**src/rtl/math_result_fifo_pkg.sv**
```systemverilog
// Shared definitions for the math result path: result width and the packed
// FIFO entry layout {rmd, q}, used by the upstream and downstream blocks.
package math_result_fifo_pkg;

    localparam int W_DEFAULT     = 32;
    localparam int DEPTH_DEFAULT = 4;

    function automatic int calc_qw(input int w);
        return 2 * w + 4;
    endfunction

    // Entry is {rmd, q}: the remainder bit sits above the quotient.
    function automatic int entry_w(input int w);
        return calc_qw(w) + 1;
    endfunction

endpackage

```
**src/rtl/math_result_mem.sv**
```systemverilog
// Result storage: DEPTH x DW register array with one synchronous write port
// and one asynchronous read port.
module math_result_mem #(
    parameter int DW    = 69,
    parameter int DEPTH = 4,
    localparam int AW   = $clog2(DEPTH)
) (
    input  logic          clk,
    input  logic          we,
    input  logic [AW-1:0] waddr,
    input  logic [DW-1:0] wdata,
    input  logic [AW-1:0] raddr,
    output logic [DW-1:0] rdata
);

    logic [DW-1:0] mem [DEPTH];

    always_ff @(posedge clk) begin
        if (we) begin
            mem[waddr] <= wdata;
        end
    end

    assign rdata = mem[raddr];

endmodule

```
**src/rtl/math_result_fifo.sv**
```systemverilog
// Show-ahead FIFO turning the expression pipeline's done tick into a
// valid/ready stream. Define MATH_RESULT_FIFO_STATS_EN for odd/drop counters.
module math_result_fifo
    import math_result_fifo_pkg::*;
#(
    parameter int W     = W_DEFAULT,
    parameter int DEPTH = DEPTH_DEFAULT,
    localparam int QW   = calc_qw(W),
    localparam int AW   = $clog2(DEPTH)
) (
    input  logic          clk,
    input  logic          reset,
    input  logic          in_valid,
    input  logic [QW-1:0] in_q,
    input  logic          in_rmd,
    output logic          out_valid,
    input  logic          out_ready,
    output logic [QW-1:0] out_q,
    output logic          out_rmd,
    output logic [AW:0]   count,
    output logic          full,
    output logic          empty,
    output logic          overflow
`ifdef MATH_RESULT_FIFO_STATS_EN
    ,
    output logic [15:0]   odd_cnt,
    output logic [15:0]   drop_cnt
`endif
);

    localparam int          EW       = entry_w(W);
    localparam logic [AW:0] FULL_CNT = (AW + 1)'(DEPTH);

    logic [AW-1:0] wr_ptr;
    logic [AW-1:0] rd_ptr;
    logic [AW:0]   count_r;
    logic          overflow_r;
    logic [QW-1:0] last_q;
    logic          last_rmd;
    logic [EW-1:0] head;
    logic          push;
    logic          pop;
    logic          drop;

    // Handshake: the head transfers on any edge where out_valid && out_ready;
    // out_ready is ignored while out_valid is low. Upstream cannot stall, so a
    // tick arriving while full without a same-edge pop is dropped.
    assign full      = (count_r == FULL_CNT);
    assign empty     = (count_r == '0);
    assign out_valid = !empty;
    assign count     = count_r;
    assign overflow  = overflow_r;
    assign pop       = out_valid && out_ready;
    assign push      = in_valid && (!full || pop);
    assign drop      = in_valid && full && !pop;

    math_result_mem #(
        .DW    (EW),
        .DEPTH (DEPTH)
    ) u_mem (
        .clk   (clk),
        .we    (push),
        .waddr (wr_ptr),
        .wdata ({in_rmd, in_q}),
        .raddr (rd_ptr),
        .rdata (head)
    );

    always_ff @(posedge clk) begin
        if (reset) begin
            wr_ptr     <= '0;
            rd_ptr     <= '0;
            count_r    <= '0;
            overflow_r <= 1'b0;
            last_q     <= '0;
            last_rmd   <= 1'b0;
        end else begin
            if (push) begin
                wr_ptr <= wr_ptr + 1'b1;
            end
            if (pop) begin
                rd_ptr   <= rd_ptr + 1'b1;
                last_q   <= head[QW-1:0];
                last_rmd <= head[QW];
            end
            case ({push, pop})
                2'b10:   count_r <= count_r + 1'b1;
                2'b01:   count_r <= count_r - 1'b1;
                default: count_r <= count_r;
            endcase
            if (drop) begin
                overflow_r <= 1'b1;
            end
        end
    end

    // When empty, keep presenting the most recently consumed head.
    assign out_q   = out_valid ? head[QW-1:0] : last_q;
    assign out_rmd = out_valid ? head[QW]     : last_rmd;

`ifdef MATH_RESULT_FIFO_STATS_EN
    always_ff @(posedge clk) begin
        if (reset) begin
            odd_cnt  <= '0;
            drop_cnt <= '0;
        end else begin
            if (push && in_rmd && (odd_cnt != 16'hFFFF)) begin
                odd_cnt <= odd_cnt + 16'd1;
            end
            if (drop && (drop_cnt != 16'hFFFF)) begin
                drop_cnt <= drop_cnt + 16'd1;
            end
        end
    end
`endif

endmodule
```
**config.mk**
```make
export PLATFORM = ihp-sg13g2
export DESIGN_NAME = math_result_fifo
export DESIGN_NICKNAME = d
export VERILOG_FILES = /design/src/rtl/math_result_fifo_pkg.sv /design/src/rtl/math_result_mem.sv /design/src/rtl/math_result_fifo.sv
export SDC_FILE = /design/constraint.sdc
export NUM_CORES = 1
export LEC_CHECK = 0
export ABC_AREA = 1
export BUFFER_PORTS_ARGS = -buffer_cell sg13g2_buf_2
export CORE_UTILIZATION = 50
export CTS_CLUSTER_DIAMETER = 120
export DETAILED_ROUTE_END_ITERATION = 8
export GPL_ROUTABILITY_DRIVEN = 0
export PLACE_DENSITY = 0.8
export SYNTH_ARGS = -nofsm -noshare
export SYNTH_HDL_FRONTEND = slang
export SYNTH_SLANG_ARGS = --single-unit
export TNS_END_PERCENT = 100
```
**constraint.sdc**
```tcl
create_clock -name clk -period 2 [get_ports clk]
set_input_delay 0.1 -clock clk [delete_from_list [all_inputs] [get_ports clk]]
set_output_delay 0.1 -clock clk [all_outputs]
set_load 0.02 [all_outputs]
```
==> results.ini, run 1 <==
[cts]
clkTransAtPathRegs_ns=0.03
cts_tree=done
cts_num_sinks=355
htreeDepth=3
clock_path_buffers=3
clkLatencyLatePin_ns=0.32
cts_buffers=54
cts_root_buf=buf_8

[grt]
grt_use_metal4_pct=0.344
grt-busiest-layer=Metal2
grt_pass1_vias=14600
grt-ovfl-total=0
grt_pass1_wl_um=93400
grt_max_degree=9
grtUsagemetal3_pct=14.3
grt_util_metal2_pct=24.2
grt_usage_pct=9.47
antenna_found_initial=0

[floorplan]
pin_count=149
core_area_sq_um=61200
die_w_um=285
num_rows=65
die_h_um=285
start_util_pct=51.0
tap_cells=0
die_area_sq_um=81100

[logic_synthesis]
avgSynthCellArea_sq_um=16.1
synth-seq-cells=355
synth_xor_xnor_area_share_pct=0.0930
ys_types=21
synth-simple-area-share_pct=10.8
synth_seq_area_share_pct=55.7
synth-compound-area-share_pct=22.2
synth_comb_area_leader=compound AO/OA/AOI/OAI gates
yosysWarnings=1
synthesis.instances=1939
synthMuxAreaShare_pct=0
syn_area_sq_um=31200

[worst_setup_path]
path_max_fanout=8
cp_data_required_time_ns=1.90
cp_cell_sequence=buf_2, buf_1, buf_1, buf_1, a21oi_1, o21ai_1, nand2_1, a21oi_1, buf_2
critical_path.top_delay_family=buffers and inverters
ff2ff_path_depth=9
cp_common_cell=buf_1
r2r_slack_ns=0.46
start_kind=register
worstSetupPathType=reg -> out
endpoint_kind=output pin
r2r_start=count[0]
path_depth=9
worstPathArrival_ns=1.70
slowest_delay_ns=0.28
crit_buf_inv=5
cpMaxStageDelayCell=dfrbpq_1
r2r-end=u_mem.mem[0][1]

[flow_run]
maxCapViolCount=0

[route]
postRouteAntennaNets=0
first_pass_iters=7
routed_wl_um=59500
dr.first_iter.drc_count=853
num_vias=14500
avgRoutedWirePerCell_um=22.9
vias_per_cell=5.57
post-route-drc-count=0

[placed_design]
port_buffers=148
pre_cts_slack_ns=0.487
dp.final_hpwl_um=46200

[sta]
period_needed_ns=1.80
clock_skew_ns=0.0103
rsz0062_at_grt=no
finalHoldViolations=0
setup-tns-final_ns=0
worstMarginPinSlew_ns=0.311
period_share_pct=89.8
drv_fanout=0
slew_headroom_pct=87.6
layout_setup_ws_ns=0.205
maxSlewViolCount=0
fmax_ghz=0.557
setup_viol=0

[final_layout]
layout.nets=2670
layout_commonest_cell=o21ai_1
drive_gt1_share_pct=9.93
fillers=3207
synthToLayoutAreaGrowth_pct=19.7
final_cell_mix=o21ai_1 (484), dfrbpq_1 (355), tiehi (355), nand2_1 (332), a21oi_1 (281)
n_antenna_cell=0

[min_path]
min_path_cells=3
hp-class=in -> reg
hp-start=in_q[32]
worstHoldEndpoint=u_mem.mem[0][32]

[power]
p_leak_nw=1700
powerDensity_nw_per_um2=617
ir_drop_mv=11.7

[status]
status=finished clean

flip-flops by register name (all words and copies together), names as in the netlist, named ones only:
register and cells:
last_q 68, u_mem.mem 276, overflow 1, count 3
wr_ptr 2, rd_ptr 2, last_rmd 1
worst reg2reg max path: cells and delay by family (launching register included):
kind | cells | stage delay, ns
AOI/OAI and AO/OA | 1 | 0.11
buffers and inverters | 4 | 0.56
DFF | 1 | 0.24
and+or+nand+nor | 4 | 0.51
timing repair:
item                       CTS  global route
gates resized for setup      0             2
hold endpoints to repair    40             5
setup endpoints to repair    0             7
hold buffers                15             3
setup buffers                0             0
Yosys cell counts:
cell | instances | area [sq um]
nand2_1 | 333 | 2420
nor2b_1 | 1 | 9.07
buf_16 | 9 | 408
buf_2 | 37 | 336
inv_2 | 3 | 21.8
nand2_2 | 25 | 272
o21ai_1 | 484 | 4390
and3_1 | 1 | 12.7
nor2_1 | 73 | 530
nand4_1 | 1 | 10.9
a21oi_1 | 281 | 2550
xnor2_1 | 2 | 29.0
buf_4 | 12 | 174
buf_1 | 48 | 348
inv_1 | 217 | 1180
nor3_1 | 4 | 36.3
buf_8 | 42 | 991
nor2_2 | 2 | 21.8
dfrbpq_1 | 355 | 17400
nand3_1 | 8 | 72.6
tiehi | 1 | 7.26
how the worst max path moves through the flow:
stage             start               end  slack [ns]
5_1_grt        register         out_q[13]       0.007
2_1_floorplan  count[0]         out_q[59]        0.93
3_3_place_gp   count[0]  u_mem.mem[0][28]        0.55
6_report       register         out_q[12]        0.20
4_1_cts        count[0]         out_q[40]        0.14
3_5_place_dp   count[0]   u_mem.mem[0][1]        0.49
power by group:
group	switching, mW	internal, mW
Sequential	0.619	12.0
Clock	2.06	3.87
Combinational	2.95	1.59
Total	5.63	17.4
layout make-up:
type | instances | area, sq um | share of cell area, %
clock buffer | 58 | 2430 | 6.52
tie | 355 | 2580 | 6.89
inverter | 220 | 1200 | 3.22
multi-input combinational | 1215 | 10400 | 27.7
sequential | 355 | 17400 | 46.5
timing repair buffer | 396 | 3410 | 9.12
through the flow:
step | util (%) | total power [mW] | std cells | hold slack [ns] | area [sq um]
2_1_floorplan | - | 15.5 | 2293 | 0.213 | 33800
3_3_place_gp | 56.6 | 16.9 | 2523 | 0.277 | 34600
3_5_place_dp | 56.6 | 17.1 | 2523 | 0.281 | 34600
4_1_cts | 61.0 | 23.1 | 2596 | 0.000265 | 37300
5_1_grt | 61.0 | 24.0 | 2599 | 0.00464 | 37400
6_report | 61.0 | 23.1 | 2599 | 0.0233 | 37400
kinds of logic (layout without fill, tap and decap cells):
group,count (synthesis),count (layout)
AOI/OAI and AO/OA,765,765
and+or+nand+nor,448,448
buffers and inverters,368,674
DFF,355,355
xor gates and xnor gates,2,2
other,1,355
metal layers:
layer / routed length [um] / vias up / share of wire [%]
Metal2: 32500 / 6512 / 55
Metal1: - / 7605 / -
Metal5: 29 / - / 0.049
Metal3: 24600 / 365 / 41
Metal4: 2390 / 6 / 4.0
Power figures use the tool's default switching activity.
==> run 2, diff against run 1 <==
--- a/config.mk
+++ b/config.mk
@@ -5,13 +5,13 @@
 export SDC_FILE = /design/constraint.sdc
 export NUM_CORES = 1
 export LEC_CHECK = 0
-export ABC_AREA = 1
+export ABC_AREA = 0
 export BUFFER_PORTS_ARGS = -buffer_cell sg13g2_buf_2
 export CORE_UTILIZATION = 50
 export CTS_CLUSTER_DIAMETER = 120
 export DETAILED_ROUTE_END_ITERATION = 8
 export GPL_ROUTABILITY_DRIVEN = 0
-export PLACE_DENSITY = 0.8
+export PLACE_DENSITY = 0.71
 export SYNTH_ARGS = -nofsm -noshare
 export SYNTH_HDL_FRONTEND = slang
 export SYNTH_SLANG_ARGS = --single-unit
==> run 2 against run 1 <==
Against the previous run: total power down 9.3%; global-route usage decreased by 0.94 points; non-clock buffer count shrank 64; count of clock-buffer cells in the layout unchanged; largest cell class unchanged; highest routed layer unchanged.
==> results.ini, run 2 <==
[grt]
grt-busiest-layer=Metal2
antenna_found_initial=0
grt_usage_pct=8.53
grt-ovfl-total=0
grt_max_degree=9
grt_use_metal4_pct=0.145
grtUsagemetal3_pct=13.9
grt_util_metal2_pct=20.7
grt_pass1_wl_um=77700
grt_pass1_vias=10800

[worst_setup_path]
r2r_start=count[0]
worstSetupPathType=reg -> out
cp_data_required_time_ns=1.90
endpoint_kind=output pin
worstPathArrival_ns=1.74
r2r_slack_ns=0.35
ff2ff_path_depth=6
path_max_fanout=8
start_kind=register
r2r-end=u_mem.mem[2][53]

[sta]
rsz0062_at_grt=no
slew_headroom_pct=83.0
layout_setup_ws_ns=0.157
setup-tns-final_ns=0
period_needed_ns=1.84
setup_viol=0
clock_skew_ns=0.00920
period_share_pct=92.1
maxSlewViolCount=0
worstMarginPinSlew_ns=0.426
finalHoldViolations=0
fmax_ghz=0.543
drv_fanout=0
holdWs_ns=0.113

[floorplan]
die_w_um=278
die_area_sq_um=77200
start_util_pct=51.1
die_h_um=278
pin_count=149
tap_cells=0
num_rows=63
core_area_sq_um=57700

[logic_synthesis]
yosysMostFrequentCell=dfrbpq_1
synth.top_cells.by_area=dfrbpq_1 (59%), mux2_1 (20%), mux4_1 (8.9%), a21o_1 (3.0%), and2_1 (2.1%)
synth_seq_area_share_pct=58.9
yosys-top-cells-count=dfrbpq_1 (355), mux2_1 (327), a21o_1 (69), and2_1 (69), mux4_1 (69)
ys_types=30
yosysTopAreaCell=dfrbpq_1
avgSynthCellArea_sq_um=28.5
synth-seq-cells=355
synthesis.instances=1035
synth_ff_type=dfrbpq_1
synth_top_area_share_pct=58.9
syn_area_sq_um=29500
yosysWarnings=1

[final_layout]
final_cell_mix=dfrbpq_1 (355), tiehi (355), mux2_1 (327), buf_2 (170), buf_1 (89)
design_area_sq_um=36700
utilization_pct=63.6
fillers=2659
synthToLayoutAreaGrowth_pct=24.4
n_antenna_cell=0
layout.nets=1773
largest_register_ffs=276
top_register=u_mem.mem
drive_gt1_share_pct=15.1

[route]
num_vias=9476
avgRoutedWirePerCell_um=29.5
dr.first_iter.drc_count=282
routed_wl_um=50200
first_pass_iters=4
postRouteAntennaNets=0
post-route-drc-count=0
vias_per_cell=5.57

[power]
power_switching_mw=3.56
power_frac_clock_pct=28.2
p_leak_nw=1600
ir_drop_mv=8.22
combPwrFrac_pct=12.2
p_int_mw=17.3
p_seq_share_pct=59.6
switching_share_pct=17.0
powerDensity_nw_per_um2=569

[status]
status=finished clean

[min_path]
hp-class=in -> reg
hp-start=out_ready
min_path_cells=4

[flow_run]
maxCapViolCount=0

[placed_design]
pre_cts_slack_ns=0.303
port_buffers=148
placed_area_sq_um=33100
dp.final_hpwl_um=37800

[cts]
cts_root_buf=buf_8
htreeDepth=3
cts_num_sinks=355
cts_tree=done
clkLatencyLatePin_ns=0.32
cts_setup_buffers=0
clock_path_buffers=3
clkTransAtPathRegs_ns=0.03
cts_buffers=54

[run 2: routing by layer]
layer | wire length [um] | vias to the layer above
Metal5 | 3 | -
Metal4 | 339 | 2
Metal3 | 22300 | 44
Metal1 | - | 5117
Metal2 | 27600 | 4313
[run 2: power by group through the flow]
stage | Clock (mW) | Combinational [mW] | Sequential (mW)
global placement | 0 | 2.40 | 12.5
global route | 6.21 | 2.77 | 12.6
detailed placement | 0 | 2.45 | 12.6
finish | 5.90 | 2.54 | 12.5
floorplan | 0 | 1.96 | 12.3
CTS | 5.95 | 2.56 | 12.5
[run 2: metrics by stage]
stage,std cells,power [mW]
4_1_cts,1701,21.0
2_1_floorplan,1389,14.3
3_3_place_gp,1574,14.9
5_1_grt,1702,21.6
3_5_place_dp,1574,15.0
6_report,1702,20.9
[run 2: area by class of cell]
type                       count  area, sq um  area share [%]
timing repair buffer         332         3380            9.22
clock buffer                  58         2430            6.63
multi-input combinational    600        10900            29.7
inverter                       2         16.3          0.0445
tie                          355         2580            7.02
sequential                   355        17400            47.4
[run 2: what timing repair did]
item / CTS / global route
hold buffers: 69 / 1
hold endpoints to repair: 252 / 1
endpoints found under the setup margin: 0 / 14
gates resized for setup: 0 / 2
[run 2: critical path, stage by stage (launching register included)]
cell and delay (ns):
dfrbpq_1 0.26, nor3_2 0.09, inv_4 0.05, buf_1 0.24
buf_1 0.23, buf_1 0.25, mux2_1 0.21, buf_2 0.10
[run 2: worst max-delay path by stage]
stage / start / end / depth (start not counted)
5_1_grt: count[0] / out_q[19] / 7
6_report: count[0] / out_q[19] / 7
3_5_place_dp: count[0] / u_mem.mem[2][34] / 6
3_3_place_gp: count[0] / u_mem.mem[2][44] / 6
4_1_cts: count[0] / out_q[41] / 7
2_1_floorplan: count[0] / last_q[10] / 9
[run 2: cells by family after synthesis]
kind of cell,Yosys count,synth area share [%]
buf+inv,79,4.06
simple gates,102,3.23
compound gates,80,3.31
other cells,1,0.0246
flops,355,58.9
xor+xnor,4,0.197
mux,414,30.2
==> run 3, diff against run 2 <==
--- a/config.mk
+++ b/config.mk
@@ -7,6 +7,7 @@
 export LEC_CHECK = 0
 export ABC_AREA = 0
 export BUFFER_PORTS_ARGS = -buffer_cell sg13g2_buf_2
+export CORE_MARGIN = 24
 export CORE_UTILIZATION = 50
 export CTS_CLUSTER_DIAMETER = 120
 export DETAILED_ROUTE_END_ITERATION = 8
@@ -15,4 +16,4 @@
 export SYNTH_ARGS = -nofsm -noshare
 export SYNTH_HDL_FRONTEND = slang
 export SYNTH_SLANG_ARGS = --single-unit
-export TNS_END_PERCENT = 100
+export TNS_END_PERCENT = 10
==> run 3 against run 2 <==
Against the previous run: setup slack gained 0.053 ns; sequential cell count is the same; clock skew shrank 0.00077 ns; final cell count grew 0.41%; non-clock buffer count grew 7; sequential share of layout area shrank 0.14 points; critical path type unchanged; largest cell class unchanged; largest power group unchanged; highest routed layer is now Metal4.
==> results.ini, run 3 (same netlist as run 2, synthesis figures left out) <==
[worst_setup_path]
cp_common_cell=buf_2
endpoint_kind=output pin
path_max_fanout=8
cp_cell_sequence=buf_8, buf_2, mux4_1, mux2_1, buf_2
slowest_delay_ns=0.38
start_kind=register
worstSetupPathType=reg -> out
cpMaxStageDelayCell=dfrbpq_1
worstPathArrival_ns=1.69
r2r_start=count[2]
cp_data_required_time_ns=1.90

[sta]
worstMarginPinSlew_ns=0.457
maxSlewViolCount=0
drv_fanout=0
clock_skew_ns=0.00843
finalHoldViolations=0
slew_headroom_pct=81.8
setup-tns-final_ns=0
fmax_ghz=0.559
period_share_pct=89.5
setup_viol=0
period_needed_ns=1.79
rsz0062_at_grt=no

[final_layout]
final_cell_mix=dfrbpq_1 (355), tiehi (355), mux2_1 (327), buf_2 (168), buf_1 (91)
drive_gt1_share_pct=15.3
layout.nets=1780
layout.cells.non_filler=1709
top_register=u_mem.mem
synthToLayoutAreaGrowth_pct=24.8
largest_register_ffs=276
n_antenna_cell=0
fillers=2620

[floorplan]
pin_count=149
die_h_um=291
die_w_um=291
num_rows=63
start_util_pct=51.0
die_area_sq_um=84600
tap_cells=0
core_area_sq_um=57800

[grt]
grt-ovfl-total=0
grt_usage_pct=8.01
grt_pass1_wl_um=79700
grt_pass1_vias=10900
antenna_found_initial=0
grt_max_degree=9

[cts]
cts_setup_buffers=0
clkLatencyLatePin_ns=0.32
cts_tree=done
htreeDepth=3
cts_root_buf=buf_8
cts_num_sinks=355
clkTransAtPathRegs_ns=0.03
clock_path_buffers=3
cts_buffers=54

[placed_design]
port_buffers=148
dp.final_hpwl_um=39100
dp.cells=1581

[min_path]
hp-start=out_ready
hp-class=in -> reg

[route]
first_pass_iters=4
dr.first_iter.drc_count=338
post-route-drc-count=0
routed_wl_um=51700
num_vias=9624
avgRoutedWirePerCell_um=30.2
postRouteAntennaNets=0
vias_per_cell=5.63

[power]
p_leak_nw=1610
powerDensity_nw_per_um2=569
ir_drop_mv=8.65

[status]
status=finished clean

[flow_run]
maxCapViolCount=0

==> run 3: per-stage QoR <==
step | hold slack [ns] | setup slack [ns] | power, mW | cell area [sq um] | util (%)
global route | 0.104 | 0.0254 | 21.6 | 36800 | 63.7
floorplan | 0.229 | 0.757 | 14.3 | 32100 | -
finish | 0.121 | 0.210 | 20.9 | 36800 | 63.7
detailed placement | 0.269 | 0.335 | 15.0 | 33200 | 57.5
CTS | 0.104 | 0.0310 | 21.0 | 36800 | 63.7
global placement | 0.268 | 0.432 | 14.9 | 33200 | 57.5
==> run 3: repair_timing <==
item,4_1_cts,5_1_grt
resized for setup,0,1
endpoints found under the hold margin,275,0
hold buffers,70,0
endpoints found under the setup margin,0,8
==> run 3: cell type report <==
type / count / area (sq um) / share of cell area [%]
Multi-Input combinational cell: 600 / 10900 / 29.6
Clock buffer: 58 / 2430 / 6.61
Tie cell: 355 / 2580 / 7.00
Timing Repair Buffer: 339 / 3490 / 9.48
Inverter: 2 / 16.3 / 0.0444
Sequential cell: 355 / 17400 / 47.2
==> run 3: metal layers <==
layer | routed length (um) | vias to the layer above | track usage (%)
Metal2 | 28600 | 4426 | 19.8
Metal1 | - | 5134 | -
Metal4 | 410 | 0 | 0.0557
Metal5 | 0 | - | 0
Metal3 | 22600 | 64 | 12.9
==> run 3: final timing paths <==
kind                to  slack (ns)  depth (start not counted)
max          out_q[24]        0.21                          5
min reg2reg   overflow        0.29                          2
max reg2reg  last_q[1]        0.44                          8
min           register        0.12                          4
==> run 3: power breakdown <==
part	switching, mW	internal, mW
clock	2.04	3.87
sequential	0.586	11.9
combinational	0.960	1.59
==> run 3: worst max-delay path: cells and delay by family, from the launching register on <==
| kind | cells | cell delay, ns |
|---|---|---|
| buf+inv | 3 | 0.50 |
| flops | 1 | 0.38 |
| mux | 2 | 0.48 |
